## src/rtl/cpu7_ifu_fctl.sv

```systemverilog
// Fetch controller for the IFU front end.
// Owns the fetch PC and keeps at most one 64-bit line request in flight
// to the instruction cache. It buffers the returned two-instruction line
// and hands out one instruction per cycle under decoder stall. Redirects
// retarget the fetch PC and cancel any accepted request that is now stale.
module cpu7_ifu_fctl (
    input  logic        clock,
    input  logic        resetn,
    input  logic [31:0] pc_init,
    input  logic        exu_ifu_except,
    input  logic [31:0] exu_ifu_eentry,
    input  logic        exu_ifu_ertn_e,
    input  logic [31:0] exu_ifu_era,
    input  logic        exu_ifu_br_taken,
    input  logic [31:0] exu_ifu_br_target,
    output logic        ifu_icu_req_ic1,
    output logic [31:0] ifu_icu_addr_ic1,
    input  logic        icu_ifu_ack_ic1,
    output logic        ifu_icu_cancel,
    input  logic [63:0] icu_ifu_data_ic2,
    input  logic        icu_ifu_data_valid_ic2,
    output logic        fctl_dec_vld_d,
    output logic [31:0] fctl_dec_inst_d,
    output logic [31:0] fctl_dec_pc_d,
    input  logic        exu_ifu_stall_req
);

    // IDLE: one cycle after reset to load the boot PC.
    // REQ : request presented, waiting for the icache to accept it.
    // WAIT: request accepted, waiting for line data.
    // BUF : line held locally, instructions handed to the decoder.
    typedef enum logic [1:0] {
        S_IDLE = 2'd0,
        S_REQ  = 2'd1,
        S_WAIT = 2'd2,
        S_BUF  = 2'd3
    } state_t;

    state_t      state_q;
    state_t      state_d;

    logic [31:0] fetch_pc_q;
    logic [31:0] fetch_pc_d;
    logic        lo_vld_q;
    logic        lo_vld_d;
    logic        hi_vld_q;
    logic        hi_vld_d;

    // Buffered line and the aligned address it was fetched from.
    logic [63:0] line_buf;
    logic [31:0] buf_base;
    logic        line_we;

    // Last instruction/PC presented with valid, so the decoder-facing
    // outputs stay put while nothing new is being offered.
    logic [31:0] held_inst;
    logic [31:0] held_pc;

    logic        redirect;
    logic [31:0] target_raw;
    logic [31:0] target;
    logic [31:0] line_base;
    logic [31:0] shown_inst;
    logic [31:0] shown_pc;
    logic        consume;
    logic        in_req;
    logic        in_wait;
    logic        in_buf;

    assign in_req  = (state_q == S_REQ);
    assign in_wait = (state_q == S_WAIT);
    assign in_buf  = (state_q == S_BUF);

    assign redirect = exu_ifu_except | exu_ifu_ertn_e | exu_ifu_br_taken;

    // Redirect target: exception beats ertn beats branch; word-aligned.
    always_comb begin
        target_raw = exu_ifu_br_target;
        if (exu_ifu_ertn_e) begin
            target_raw = exu_ifu_era;
        end
        if (exu_ifu_except) begin
            target_raw = exu_ifu_eentry;
        end
    end

    assign target    = target_raw & 32'hFFFF_FFFC;
    assign line_base = fetch_pc_q & 32'hFFFF_FFF8;

    // The low slot is always offered first; once it is gone, the high one.
    assign shown_inst = lo_vld_q ? line_buf[31:0] : line_buf[63:32];
    assign shown_pc   = lo_vld_q ? buf_base : (buf_base + 32'd4);

    assign ifu_icu_req_ic1  = in_req;
    assign ifu_icu_addr_ic1 = line_base;

    // A request is only killable once the icache has accepted it: either
    // in the very cycle of the ack, or any time while waiting for data.
    assign ifu_icu_cancel = redirect & ((in_req & icu_ifu_ack_ic1) | in_wait);

    assign fctl_dec_vld_d  = in_buf & (lo_vld_q | hi_vld_q) & ~redirect;
    assign fctl_dec_inst_d = fctl_dec_vld_d ? shown_inst : held_inst;
    assign fctl_dec_pc_d   = fctl_dec_vld_d ? shown_pc : held_pc;

    assign consume = fctl_dec_vld_d & ~exu_ifu_stall_req;

    // Next-state, fetch PC and buffer-slot bookkeeping.
    always_comb begin
        state_d    = state_q;
        fetch_pc_d = fetch_pc_q;
        lo_vld_d   = lo_vld_q;
        hi_vld_d   = hi_vld_q;
        line_we    = 1'b0;
        case (state_q)
            S_IDLE: begin
                // Redirects are deliberately ignored here: boot PC wins.
                fetch_pc_d = pc_init & 32'hFFFF_FFFC;
                state_d    = S_REQ;
            end
            S_REQ: begin
                if (redirect) begin
                    // Stay in REQ so the new address goes out next cycle.
                    fetch_pc_d = target;
                end else if (icu_ifu_ack_ic1) begin
                    state_d = S_WAIT;
                end
            end
            S_WAIT: begin
                if (redirect) begin
                    // Data arriving alongside the redirect is stale.
                    fetch_pc_d = target;
                    state_d    = S_REQ;
                end else if (icu_ifu_data_valid_ic2) begin
                    line_we    = 1'b1;
                    lo_vld_d   = ~fetch_pc_q[2];
                    hi_vld_d   = 1'b1;
                    fetch_pc_d = line_base + 32'd8;
                    state_d    = S_BUF;
                end
            end
            S_BUF: begin
                if (redirect) begin
                    // Nothing is outstanding, so no cancel is needed.
                    lo_vld_d   = 1'b0;
                    hi_vld_d   = 1'b0;
                    fetch_pc_d = target;
                    state_d    = S_REQ;
                end else if (consume) begin
                    if (lo_vld_q) begin
                        lo_vld_d = 1'b0;
                        if (!hi_vld_q) begin
                            state_d = S_REQ;
                        end
                    end else begin
                        hi_vld_d = 1'b0;
                        state_d  = S_REQ;
                    end
                end else if (!lo_vld_q && !hi_vld_q) begin
                    state_d = S_REQ;
                end
            end
            default: begin
                state_d = S_IDLE;
            end
        endcase
    end

    // Control state, fetch PC and held decoder outputs.
    always_ff @(posedge clock or negedge resetn) begin
        if (!resetn) begin
            state_q    <= S_IDLE;
            fetch_pc_q <= 32'd0;
            lo_vld_q   <= 1'b0;
            hi_vld_q   <= 1'b0;
            held_inst  <= 32'd0;
            held_pc    <= 32'd0;
        end else begin
            state_q    <= state_d;
            fetch_pc_q <= fetch_pc_d;
            lo_vld_q   <= lo_vld_d;
            hi_vld_q   <= hi_vld_d;
            if (fctl_dec_vld_d) begin
                held_inst <= shown_inst;
                held_pc   <= shown_pc;
            end
        end
    end

    // Line buffer: qualified by the slot valids, so it needs no reset.
    always_ff @(posedge clock) begin
        if (line_we) begin
            line_buf <= icu_ifu_data_ic2;
            buf_base <= line_base;
        end
    end

endmodule

```

## config.mk

```make
export PLATFORM = asap7
export DESIGN_NAME = cpu7_ifu_fctl
export DESIGN_NICKNAME = d
export VERILOG_FILES = /design/src/rtl/cpu7_ifu_fctl.sv
export SDC_FILE = /design/constraint.sdc
export NUM_CORES = 1
export LEC_CHECK = 0
export BUFFER_PORTS_ARGS = -buffer_cell BUFx2_ASAP7_75t_R
export CORE_MARGIN = 1.5
export CORE_UTILIZATION = 55
export CORNER = TC
export CTS_BUF_LIST = BUFx4_ASAP7_75t_R BUFx8_ASAP7_75t_R
export DETAILED_ROUTE_END_ITERATION = 10
export HOLD_SLACK_MARGIN = 15.0
export PLACE_DENSITY = 0.93
export RECOVER_POWER = 100
export SETUP_SLACK_MARGIN = 2.0
export SYNTH_ARGS = -nofsm -noshare
export SYNTH_HDL_FRONTEND = slang
export SYNTH_SLANG_ARGS = --single-unit
```

## constraint.sdc

```tcl
# times in ps, capacitances in fF
create_clock -name clock -period 827 [get_ports clock]
set_input_delay 124.05 -clock clock [delete_from_list [all_inputs] [get_ports clock]]
set_output_delay 124.05 -clock clock [all_outputs]
set_load 1 [all_outputs]
```

* Word level (Yosys, flattened, before mapping)
Index checks and enable logic that the tools add are counted.
** Operators by class
- $add $sub $neg :: 2
- Eq/ne operators :: 13
- Muxes and demuxes :: 34
- Bitwise logic cells :: 12
- Reduce and logical (&&, ||, !) cells :: 10
** Operator list (number)
- 32-bit two-way mux :: 9
- 32-bit case mux with 3 select lines :: 1
- 32-bit by 3-bit adder with 32-bit output, second input constant :: 1
- 32-bit by 4-bit adder with 32-bit output, second input constant :: 1
- 2-bit two-way mux :: 9
- 1-bit two-way mux :: 12
- 5-bit AND reduction :: 2
- 3-bit inequality test, second input constant :: 3
- 2-bit inequality test, second input constant :: 4
- 2-bit case mux with 4 select lines :: 1
- 1-bit bitwise AND :: 5
- 5-bit inequality test, second input constant :: 1
- 2-bit equality test, second input constant :: 2
- 4-bit by 3-bit inequality test with 1-bit output, second input constant :: 1
- 1-bit OR :: 4
- 1-bit case mux with 2 select lines :: 2
- 4-bit AND reduction :: 1
- 1-bit inverter :: 3
- 2-bit by 1-bit equality test with 1-bit output, second input constant :: 1
- 1-bit logical NOT :: 2
- 2-bit logical NOT :: 1
- 2-bit by 1-bit inequality test with 1-bit output, second input constant :: 1
- 2-bit AND reduction :: 1
- 2-bit nonzero test :: 1
- other kinds (2) :: 2
** Word-level totals
- Flip-flop bits (word level) :: 193
- Output and inout bits :: 99
- Word-level logic and storage cells :: 79

* Logic depth before layout (Yosys ltp)
Gate-level depths: netlist of the first run.
- Word-level depth :: 8
- Depth in mapped cells :: 8
- Mapped depth without buffers :: 5

* Worst setup path before layout of the first run
Ideal clock, no wire load.
- Path type :: input to output
- Start point :: in exu_ifu_ertn_e
- End point :: out fctl_dec_inst_d[23]
- Arrival :: 351.8 ps
- Data required time :: 703.0 ps
- Slack :: 351.2 ps
- Stages on the path :: 8
- Path through :: BUFx2 OR3x1 OR3x1 BUFx2 INVx2 BUFx2 OA211x2 AO21x1
** Between the ends
- Word-level cells in the longest chain between the ends :: 5
** Ends and longest elaborated chain
- start: declaration :: RTL line 12 : input logic exu_ifu_ertn_e,
- 1-bit OR (2 in a row) :: RTL line 74 : assign redirect = exu_ifu_except | exu_ifu_ertn_e | exu_ifu_br_taken;
- 1-bit inverter :: RTL line 101 : assign fctl_dec_vld_d = in_buf & (lo_vld_q | hi_vld_q) & ~redirect;
- 1-bit bitwise AND :: RTL line 101
- 32-bit two-way mux
- end: declaration :: RTL line 23 : output logic [31:0] fctl_dec_inst_d,
No other way between the ends.

* Worst setup path in the final report of the first run
- Start point :: in exu_ifu_ertn_e
- End point :: out fctl_dec_inst_d[13]
The elaborated chain is that of the path after synthesis.

==> results of run 1 <==
[stage by stage]
stage	worst slack, ps	std cells	power (uW)
finish	155	1525	1150
CTS	187	1525	1160
floorplan	351	1190	849
detailed placement	187	1493	957
global route	142	1525	1190
global placement	189	1493	947
[per-layer routing]
layer	vias to the layer above	global-route usage, %	wire length (um)
M1	4148	-	-
M2	5744	23.6	1100
M3	918	21.8	1630
M4	156	6.02	577
M5	0	3.11	148
M6	0	0	0
M7	-	0	0
[kinds of logic after synthesis]
family	count (synthesis)
compound gates	359
simple gates	301
buf+inv	238
other cells	2
flops	191
[area by class of cell]
type / count / area, um2
tie cells: 101 / 4.42
multi-input cells: 660 / 65.7
well taps: 118 / 3.44
clock buffers: 17 / 2.90
fillers: 1245 / 85.4
inverters: 127 / 5.57
repair buffers: 296 / 21.6
flip-flops and latches: 191 / 64.3
clock inverters: 15 / 3.98
[worst reg2reg max path, delay by kind of cell (launching register included)]
family / cells / stage delay, ps
buf+inv: 3 / 264
simple gates: 3 / 178
flops: 1 / 102
compound gates: 1 / 30
[registers in the layout, indices dropped and copies added, names as in the netlist]
register    flops
buf_base       29
fetch_pc_q     30
held_inst      32
held_pc        32
hi_vld_q        1
line_buf       64
lo_vld_q        1
state_q         2
[Yosys cell counts (4+ instances only)]
| master | number | area, um2 |
|---|---|---|
| AOI211x1 | 4 | 0.700 |
| OR5x1 | 4 | 0.467 |
| OR4x1 | 11 | 1.12 |
| NAND2x1 | 84 | 7.35 |
| OR3x1 | 25 | 2.19 |
| OA21x2 | 53 | 5.41 |
| NOR2x1 | 51 | 4.46 |
| AOI21x1 | 38 | 4.43 |
| AO21x1 | 152 | 13.3 |
| AO221x1 | 4 | 0.583 |
| AND2x2 | 63 | 5.51 |
| DFFASRHQNx1 | 98 | 37.1 |
| OAI21x1 | 11 | 1.28 |
| AO32x1 | 8 | 0.933 |
| OA211x2 | 58 | 6.77 |
| BUFx3 | 6 | 0.525 |
| DFFHQNx1 | 93 | 27.1 |
| BUFx2 | 105 | 7.65 |
| AND3x1 | 36 | 3.15 |
| AOI22x1 | 4 | 0.583 |
| OA22x2 | 5 | 0.729 |
| INVx1 | 126 | 5.51 |
| OR2x2 | 19 | 1.66 |
[worst max path at each step]
stage,startpoint,cells after the start,endpoint
floorplan,exu_ifu_ertn_e,8,fctl_dec_inst_d[23]
global placement,exu_ifu_ertn_e,8,fctl_dec_inst_d[28]
detailed placement,exu_ifu_ertn_e,8,fctl_dec_inst_d[28]
CTS,exu_ifu_ertn_e,8,fctl_dec_inst_d[28]
global route,exu_ifu_ertn_e,8,fctl_dec_inst_d[30]
finish,exu_ifu_ertn_e,7,fctl_dec_inst_d[13]
[power groups by stage]
stage | clock network, uW | logic, uW | registers [uW]
global route | 216 | 435 | 539
detailed placement | 0 | 414 | 543
floorplan | 0 | 322 | 527
finish | 207 | 414 | 533
CTS | 208 | 416 | 532
global placement | 0 | 407 | 540
==> impl_metrics.json, run 1 <==
{
  "hold_end": "held_pc[11]$_DFF_PN0_",
  "drc": 0,
  "clock_sinks": 191,
  "die_w_um": 19.2,
  "cp_num_buf_inv": 4,
  "synthSimpleGateAreaFrac_pct": 18.8,
  "cts_resized": 0,
  "async_reset_ff_share_pct": 51.3,
  "die_h_um": 19.2,
  "drive_gt1_share_pct": 38.9,
  "cp_max_fo": 63,
  "yosysSeqAreaShare_pct": 44.7,
  "combPwrFrac_pct": 35.9,
  "max_slew_margin_pct": -10.7,
  "grt_pass1_wl_mm": 5.24,
  "crit_required_ps": 703,
  "grt.overflow.total": 0,
  "postCtsSetupRepairBufs": 0,
  "cts-root-buf": "BUFx4",
  "p_int_uw": 760,
  "fin_tns_setup_ps": 0,
  "fin_util_pct": 66.8,
  "most-common-layout-cells": "BUFx2 (295), AO21x1 (152), INVx1 (126), DFFASRHQNx1 (98), TIEHIx1 (98)",
  "seqPwrFrac_pct": 46.2,
  "yosysUniqueCellTypes": 38,
  "setup_viol": 0,
  "coreArea_um2": 257,
  "drt-vias-per-instance": 7.19,
  "drtPass1Iterations": 4,
  "grt_usage_pct": 11.1,
  "crit_path_top_delay_cell": "BUFx2",
  "final_common_cell": "BUFx2",
  "ir_drop_v": 0.00360,
  "hold_depth": 1,
  "r2r_slack_ps": 244,
  "vias": 11000,
  "port_buffers": 287,
  "cts_max_level": 4,
  "diodes": 0,
  "antenna_left": 0,
  "r2r_cells": 7,
  "netlist_area_um2": 144,
  "critPathKind": "in -> out",
  "routabilityCongestion": 0.598,
  "cap_violations": 0,
  "cts_buffers": 17,
  "critPathTopFamily": "buffers and inverters",
  "path_clk_slew_ps": 21,
  "synth_comb_area_leader": "compound AO/OA/AOI/OAI gates",
  "finalHoldWorstSlack_ps": 54.5,
  "hpwl_mm": 2.59,
  "hp-class": "reg -> reg",
  "synth_compound_area_share_pct": 26.9,
  "cp-start-kind": "primary input",
  "synthAdderAreaFrac_pct": 0,
  "p_per_area_mw_per_mm2": 6710,
  "finalWirelength_mm": 3.45,
  "cts_tree": "built",
  "critPathArrivalTime_ps": 548,
  "die_area_um2": 367,
  "max_slew.worst_pin.slew_ps": 354,
  "ys_seq_elements": 191,
  "pin_count": 299,
  "critPathCaptureType": "primary output",
  "p_leak_uw": 0.135,
  "max_stage_delay_ps": 123,
  "synth_xor_area_share_pct": 0,
  "fin_nets": 1594,
  "period_share_pct": 81.2,
  "fin_skew_ps": 6.96,
  "fin_crit_ps": 672,
  "status": "finished with violations",
  "insertion_delay_ps": 84,
  "rows": 59,
  "wl_per_cell_um": 2.26,
  "p_switching_uw": 394,
  "hp-start": "held_pc[11]$_DFF_PN0_",
  "placed_cell_area_um2": 165,
  "rsz0062_at_grt": "false",
  "cp_common_cell": "BUFx2",
  "worstReg2RegEnd": "line_buf[62]$_DFFE_PP_",
  "violations": "max-slew violations",
  "ys_warn_count": 1,
  "max_freq_mhz": 1490,
  "p_sw_share_pct": 34.1,
  "first_global_vias": 9919,
  "p_clk_share_pct": 17.9,
  "syn2layout_area_growth_pct": 19.5,
  "synth.avg_cell_area_um2": 0.132,
  "design_area_um2": 172,
  "dr.first_iter.drc_count": 231,
  "clockBufferDepth": 2,
  "slew_violations": 106,
  "grt_start_max_net_pins": 73,
  "syn_inst": 1091,
  "worst_r2r_startpoint": "state_q[1]$_DFFE_PN0P_",
  "ys.flop_type": "DFFASRHQNx1",
  "crit_chain": "BUFx2 > OR3x1 > BUFx2 > OR3x1 > BUFx2 > AO21x1 > BUFx2",
  "cts_hold_buf": 0,
  "hold_violations": 0,
  "start_util_pct": 55.9
}
Power figures use the tool's default switching activity.
==> inputs of run 2 (changes only) <==
==> constraint.sdc (replaced) <==
# times in ps, capacitances in fF
create_clock -name clock -period 690 [get_ports clock]
set_input_delay 103.5 -clock clock [delete_from_list [all_inputs] [get_ports clock]]
set_output_delay 103.5 -clock clock [all_outputs]
set_load 1 [all_outputs]
==> run 2 against run 1 <==
Net effect: the flow still finishes with violations (max-slew violations); global-route usage barely moved; register-to-register slack got worse by 18 ps; count of clock-buffer cells in the layout rose by 1; final cell count rose by 0.26%; cell area fell by 0.58%; power rose by 19%; sequential cell count did not move; critical path depth did not move; wire length rose by 1.2%.
==> impl_metrics.json, run 2 (synthesized netlist as in run 1, its figures left out) <==
{
  "status": "finished with violations",
  "violations": "max-slew violations",
  "max_stage_delay_ps": 100,
  "hold_violations": 0,
  "grt_pass1_wl_mm": 5.29,
  "dr.first_iter.drc_count": 302,
  "slew_violations": 43,
  "cts_max_level": 4,
  "p_total_uw": 1370,
  "largest_reg_flops": 64,
  "syn2layout_area_growth_pct": 18.8,
  "crit_required_ps": 587,
  "insertion_delay_ps": 82,
  "pin_count": 299,
  "routabilityCongestion": 0.600,
  "cts-root-buf": "BUFx4",
  "cts_resized": 0,
  "finalWirelength_mm": 3.49,
  "cts_tree": "built",
  "max_slew.worst_pin.slew_ps": 343,
  "critPathCaptureType": "primary output",
  "nFillCells": 1246,
  "drt-vias-per-instance": 7.23,
  "max_freq_mhz": 1720,
  "fin_skew_ps": 7.68,
  "drive_gt1_share_pct": 39.0,
  "wl_per_cell_um": 2.28,
  "max_slew_margin_pct": -7.07,
  "placed_cell_area_um2": 166,
  "clock_sinks": 191,
  "crit_path_top_delay_cell": "DFFASRHQNx1",
  "cp_max_fo": 39,
  "crit_chain": "AO21x1 > OR3x1 > INVx1 > BUFx6f > OA211x2 > AO21x1 > BUFx2",
  "critPathArrivalTime_ps": 478,
  "vias": 11100,
  "critPathKind": "reg -> out",
  "hpwl_mm": 2.65,
  "cts_buffers": 17,
  "reg_top3": "line_buf: 64 flops, held_inst: 32 flops, held_pc: 32 flops",
  "fin_crit_ps": 581,
  "die_h_um": 19.2,
  "fin_tns_setup_ps": 0,
  "coreArea_um2": 257,
  "multiInputGateArea_um2": 65.7,
  "seqCellArea_um2": 64.3,
  "ir_drop_v": 0.00462,
  "hp-class": "in -> reg",
  "postCtsSetupRepairBufs": 0,
  "clockBufferDepth": 2,
  "diodes": 0,
  "path_clk_slew_ps": 23,
  "cts_hold_buf": 0,
  "drc": 0,
  "cap_violations": 0,
  "fin_nets": 1598,
  "design_area_um2": 171,
  "cp_common_cell": "AO21x1",
  "rsz0062_at_grt": "false",
  "die_w_um": 19.2,
  "rows": 59,
  "die_area_um2": 367,
  "port_buffers": 287,
  "grt.overflow.total": 0,
  "cp-start-kind": "flop",
  "setup_viol": 0,
  "first_global_vias": 10100,
  "antenna_left": 0,
  "grt_usage_pct": 11.1,
  "grt_start_max_net_pins": 69,
  "p_per_area_mw_per_mm2": 8040,
  "p_leak_uw": 0.135,
  "most-common-layout-cells": "BUFx2 (297), AO21x1 (152), INVx1 (127), DFFASRHQNx1 (98), TIEHIx1 (98)",
  "period_share_pct": 84.3,
  "final_common_cell": "BUFx2",
  "largest_register": "line_buf",
  "start_util_pct": 55.9,
  "drtPass1Iterations": 4
}
==> run 2: changes by cell type in the layout (fill, tap and decap cells not counted), moves of 2 or more <==
cell | previous run | this run
BUFx2 | 295 | 297
CKINVDCx11 | 2 | 0
CKINVDCx8 | 4 | 1
INVx6 | 0 | 2
INVx8 | 1 | 3
==> run 2: worst paths after layout <==
kind                                                    to  cells past startpoint  slack [ps]                    from
worst max-delay path                   fctl_dec_inst_d[29]                      7         109  state_q[1]$_DFFE_PN0P_
worst min-delay path                line_buf[52]$_DFFE_PP_                      2          41    icu_ifu_data_ic2[52]
worst max register to register      buf_base[31]$_DFFE_PP_                      7         226  state_q[1]$_DFFE_PN0P_
worst min register to register        held_pc[5]$_DFF_PN0_                      1          55    held_pc[5]$_DFF_PN0_
max in group asynchronous            held_pc[25]$_DFF_PN0_                      2         414                  resetn
min in group asynchronous       fetch_pc_q[27]$_DFFE_PN0P_                      1          60                  resetn
==> run 2: stage by stage <==
step	hold slack, ps	utilization (%)	std cells	setup WS, ps
floorplan	55.6	-	1190	255
global placement	55.0	64.4	1497	172
detailed placement	54.7	64.4	1497	172
CTS	39.9	66.5	1529	153
global route	33.3	66.4	1529	86.3
finish	40.7	66.4	1529	109
==> run 2: per-layer routing <==
layer | routed length [um] | up-vias | GRT usage [%]
M3 | 1610 | 1002 | 21.7
M7 | 0 | - | 0
M2 | 1110 | 5747 | 24.1
M4 | 608 | 155 | 5.81
M6 | 0 | 0 | 0
M1 | - | 4156 | -
M5 | 163 | 2 | 3.16
==> run 2: layout make-up <==
cell class                      instances  share of cell area [%]
Inverter                              127                    3.25
Clock buffer                           18                    1.76
Tie cell                              101                    2.59
Multi-Input combinational cell        660                    38.4
Sequential cell                       191                    37.6
Timing Repair Buffer                  300                    12.9
Tap cell                              118                    2.01
Clock inverter                         14                    1.48
==> run 2: worst max-delay path: cells and delay by family, from the launching register on <==
family	cells	cell delay (ps)
AOI/OAI and AO/OA	3	96
DFF	1	100
and+or+nand+nor	1	34
buffers and inverters	3	152
==> run 2: report_power, final <==
part / total, uW / internal, uW / switching, uW
registers: 639 / 547 / 92.5
logic: 498 / 263 / 235
clock network: 237 / 99.2 / 138
total: 1370 / 909 / 465
==> inputs of run 3 (changes only) <==
==> constraint.sdc (replaced) <==
# times in ps, capacitances in fF
create_clock -name clock -period 595 [get_ports clock]
set_input_delay 89.25 -clock clock [delete_from_list [all_inputs] [get_ports clock]]
set_output_delay 89.25 -clock clock [all_outputs]
set_load 1 [all_outputs]
==> run 3 against run 2 <==
Net effect: the flow still finishes with violations (max-slew violations); largest cell class unchanged; sequential cell count stayed put; cell area is 1.2% higher; final cell count is 0.39% higher; global-route usage is 0.19 points higher; clock skew is 0.099 ps higher.
==> impl_metrics.json, run 3 (synthesized netlist as in run 1, its figures left out) <==
{
  "status": "finished with violations",
  "violations": "max-slew violations",
  "ir_drop_v": 0.00490,
  "vias": 11100,
  "worst_r2r_startpoint": "state_q[1]$_DFFE_PN0P_",
  "grt_usage_pct": 11.3,
  "crit_path_top_delay_cell": "DFFASRHQNx1",
  "final_common_cell": "BUFx2",
  "clock_sinks": 191,
  "diodes": 0,
  "critPathCaptureType": "primary output",
  "highest_layer": "M5",
  "insertion_delay_ps": 83,
  "place_inst": 1503,
  "drt-vias-per-instance": 7.24,
  "worstSetupPathDepth": 5,
  "critPathTopFamily": "flip-flops",
  "max_freq_mhz": 1850,
  "wl_m3_mm": 1.66,
  "max_slew.worst_pin.slew_ps": 330,
  "drc": 0,
  "rows": 59,
  "hold_end": "line_buf[44]$_DFFE_PP_",
  "first_global_vias": 10100,
  "cp-start-kind": "flop",
  "p_leak_uw": 0.137,
  "largest_reg_flops": 64,
  "r2r_slack_ps": 191,
  "final_cells": 1535,
  "cts_resized": 0,
  "reg_top3": "line_buf: 64 flops, held_inst: 32 flops, held_pc: 32 flops",
  "fin_crit_ps": 541,
  "cp-startpoint": "state_q[1]$_DFFE_PN0P_",
  "grt_start_max_net_pins": 69,
  "routabilityCongestion": 0.599,
  "cp_max_fo": 63,
  "cts_buffers": 17,
  "path_clk_slew_ps": 23,
  "drive_gt1_share_pct": 39.3,
  "rsz0062_at_grt": "false",
  "cts_hold_buf": 0,
  "fin_skew_ps": 7.78,
  "cts-root-buf": "BUFx4",
  "cap_violations": 0,
  "port_buffers": 287,
  "drtPass1Iterations": 4,
  "dr.first_iter.drc_count": 332,
  "setup_viol": 0,
  "critPathKind": "reg -> out",
  "grt.overflow.total": 0,
  "slew_violations": 39,
  "crit_required_ps": 506,
  "die_area_um2": 367,
  "nFillCells": 1231,
  "finalWirelength_mm": 3.53,
  "hpwl_mm": 2.67,
  "fin_tns_setup_ps": 0,
  "cp_num_buf_inv": 2,
  "hp-start": "icu_ifu_data_ic2[44]",
  "fin_nets": 1604,
  "worstReg2RegEnd": "line_buf[62]$_DFFE_PP_",
  "max_slew_margin_pct": -2.97,
  "m4WireLength_um": 609,
  "r2r_cells": 6,
  "max_stage_delay_ps": 100,
  "start_util_pct": 55.9,
  "critPathArrivalTime_ps": 452,
  "hold_violations": 0,
  "most-common-layout-cells": "BUFx2 (298), AO21x1 (152), INVx1 (126), DFFASRHQNx1 (98), TIEHIx1 (98)",
  "cts_tree": "built",
  "crit_chain": "AO21x1 > OR3x1 > BUFx3 > AOI21x1 > BUFx2",
  "antenna_left": 0,
  "coreArea_um2": 257,
  "cts_max_level": 4,
  "period_share_pct": 90.9,
  "postCtsSetupRepairBufs": 0,
  "syn2layout_area_growth_pct": 20.3,
  "die_w_um": 19.2,
  "hp-class": "in -> reg",
  "grt_pass1_wl_mm": 5.37,
  "largest_register": "line_buf",
  "pin_count": 299,
  "clockBufferDepth": 2,
  "die_h_um": 19.2,
  "wl_per_cell_um": 2.30,
  "p_per_area_mw_per_mm2": 9340,
  "hold_depth": 2,
  "wl_m2_mm": 1.11
}
-- run 3: metrics by stage --
step / setup WS [ps] / instance area [um2] / utilization [%] / total power [uW] / hold WS (ps)
2_1_floorplan: 189 / 148 / - / 1180 / 55.6
3_3_place_gp: 121 / 166 / 64.6 / 1320 / 55.1
3_5_place_dp: 120 / 166 / 64.6 / 1330 / 55.3
4_1_cts: 84.1 / 173 / 67.3 / 1620 / 23.3
5_1_grt: 47.3 / 173 / 67.2 / 1660 / 20.0
6_report: 53.9 / 173 / 67.2 / 1610 / 25.5
-- run 3: where the power goes --
group | internal, uW | leakage (uW) | switching [uW]
sequential | 634 | 0.0387 | 108
clock | 123 | 0.00711 | 172
combinational | 305 | 0.0911 | 273
-- run 3: worst register-to-register path, stage by stage (launching register included) --
cell	delay (ps)
DFFASRHQNx1	100
INVx1	38
AND3x1	42
AND2x2	76
BUFx2	85
NOR2x1	31
AO21x1	26
-- run 3: worst max path at each step --
stage | slack, ps | end
2_1_floorplan | 189 | fctl_dec_inst_d[23]
3_3_place_gp | 121 | fctl_dec_inst_d[10]
3_5_place_dp | 120 | fctl_dec_inst_d[11]
4_1_cts | 84 | fctl_dec_inst_d[10]
5_1_grt | 47 | fctl_dec_inst_d[26]
6_report | 54 | fctl_dec_pc_d[30]
-- run 3: cell type report --
type	instances	area (um2)	share of cell area [%]
clock inverters	14	4.02	2.33
repair buffers	306	22.5	13.0
multi-input cells	660	65.7	38.0
clock buffers	18	3.08	1.78
inverters	127	5.57	3.22
tie cells	101	4.42	2.55
flip-flops and latches	191	64.3	37.2
well taps	118	3.44	1.99
-- run 3: per-layer routing --
| metal | up-vias | global-route usage [%] |
|---|---|---|
| M1 | 4168 | - |
| M7 | - | 0 |
| M3 | 1031 | 22.3 |
| M6 | 0 | 0 |
| M5 | 0 | 2.84 |
| M2 | 5752 | 24.8 |
| M4 | 166 | 5.56 |
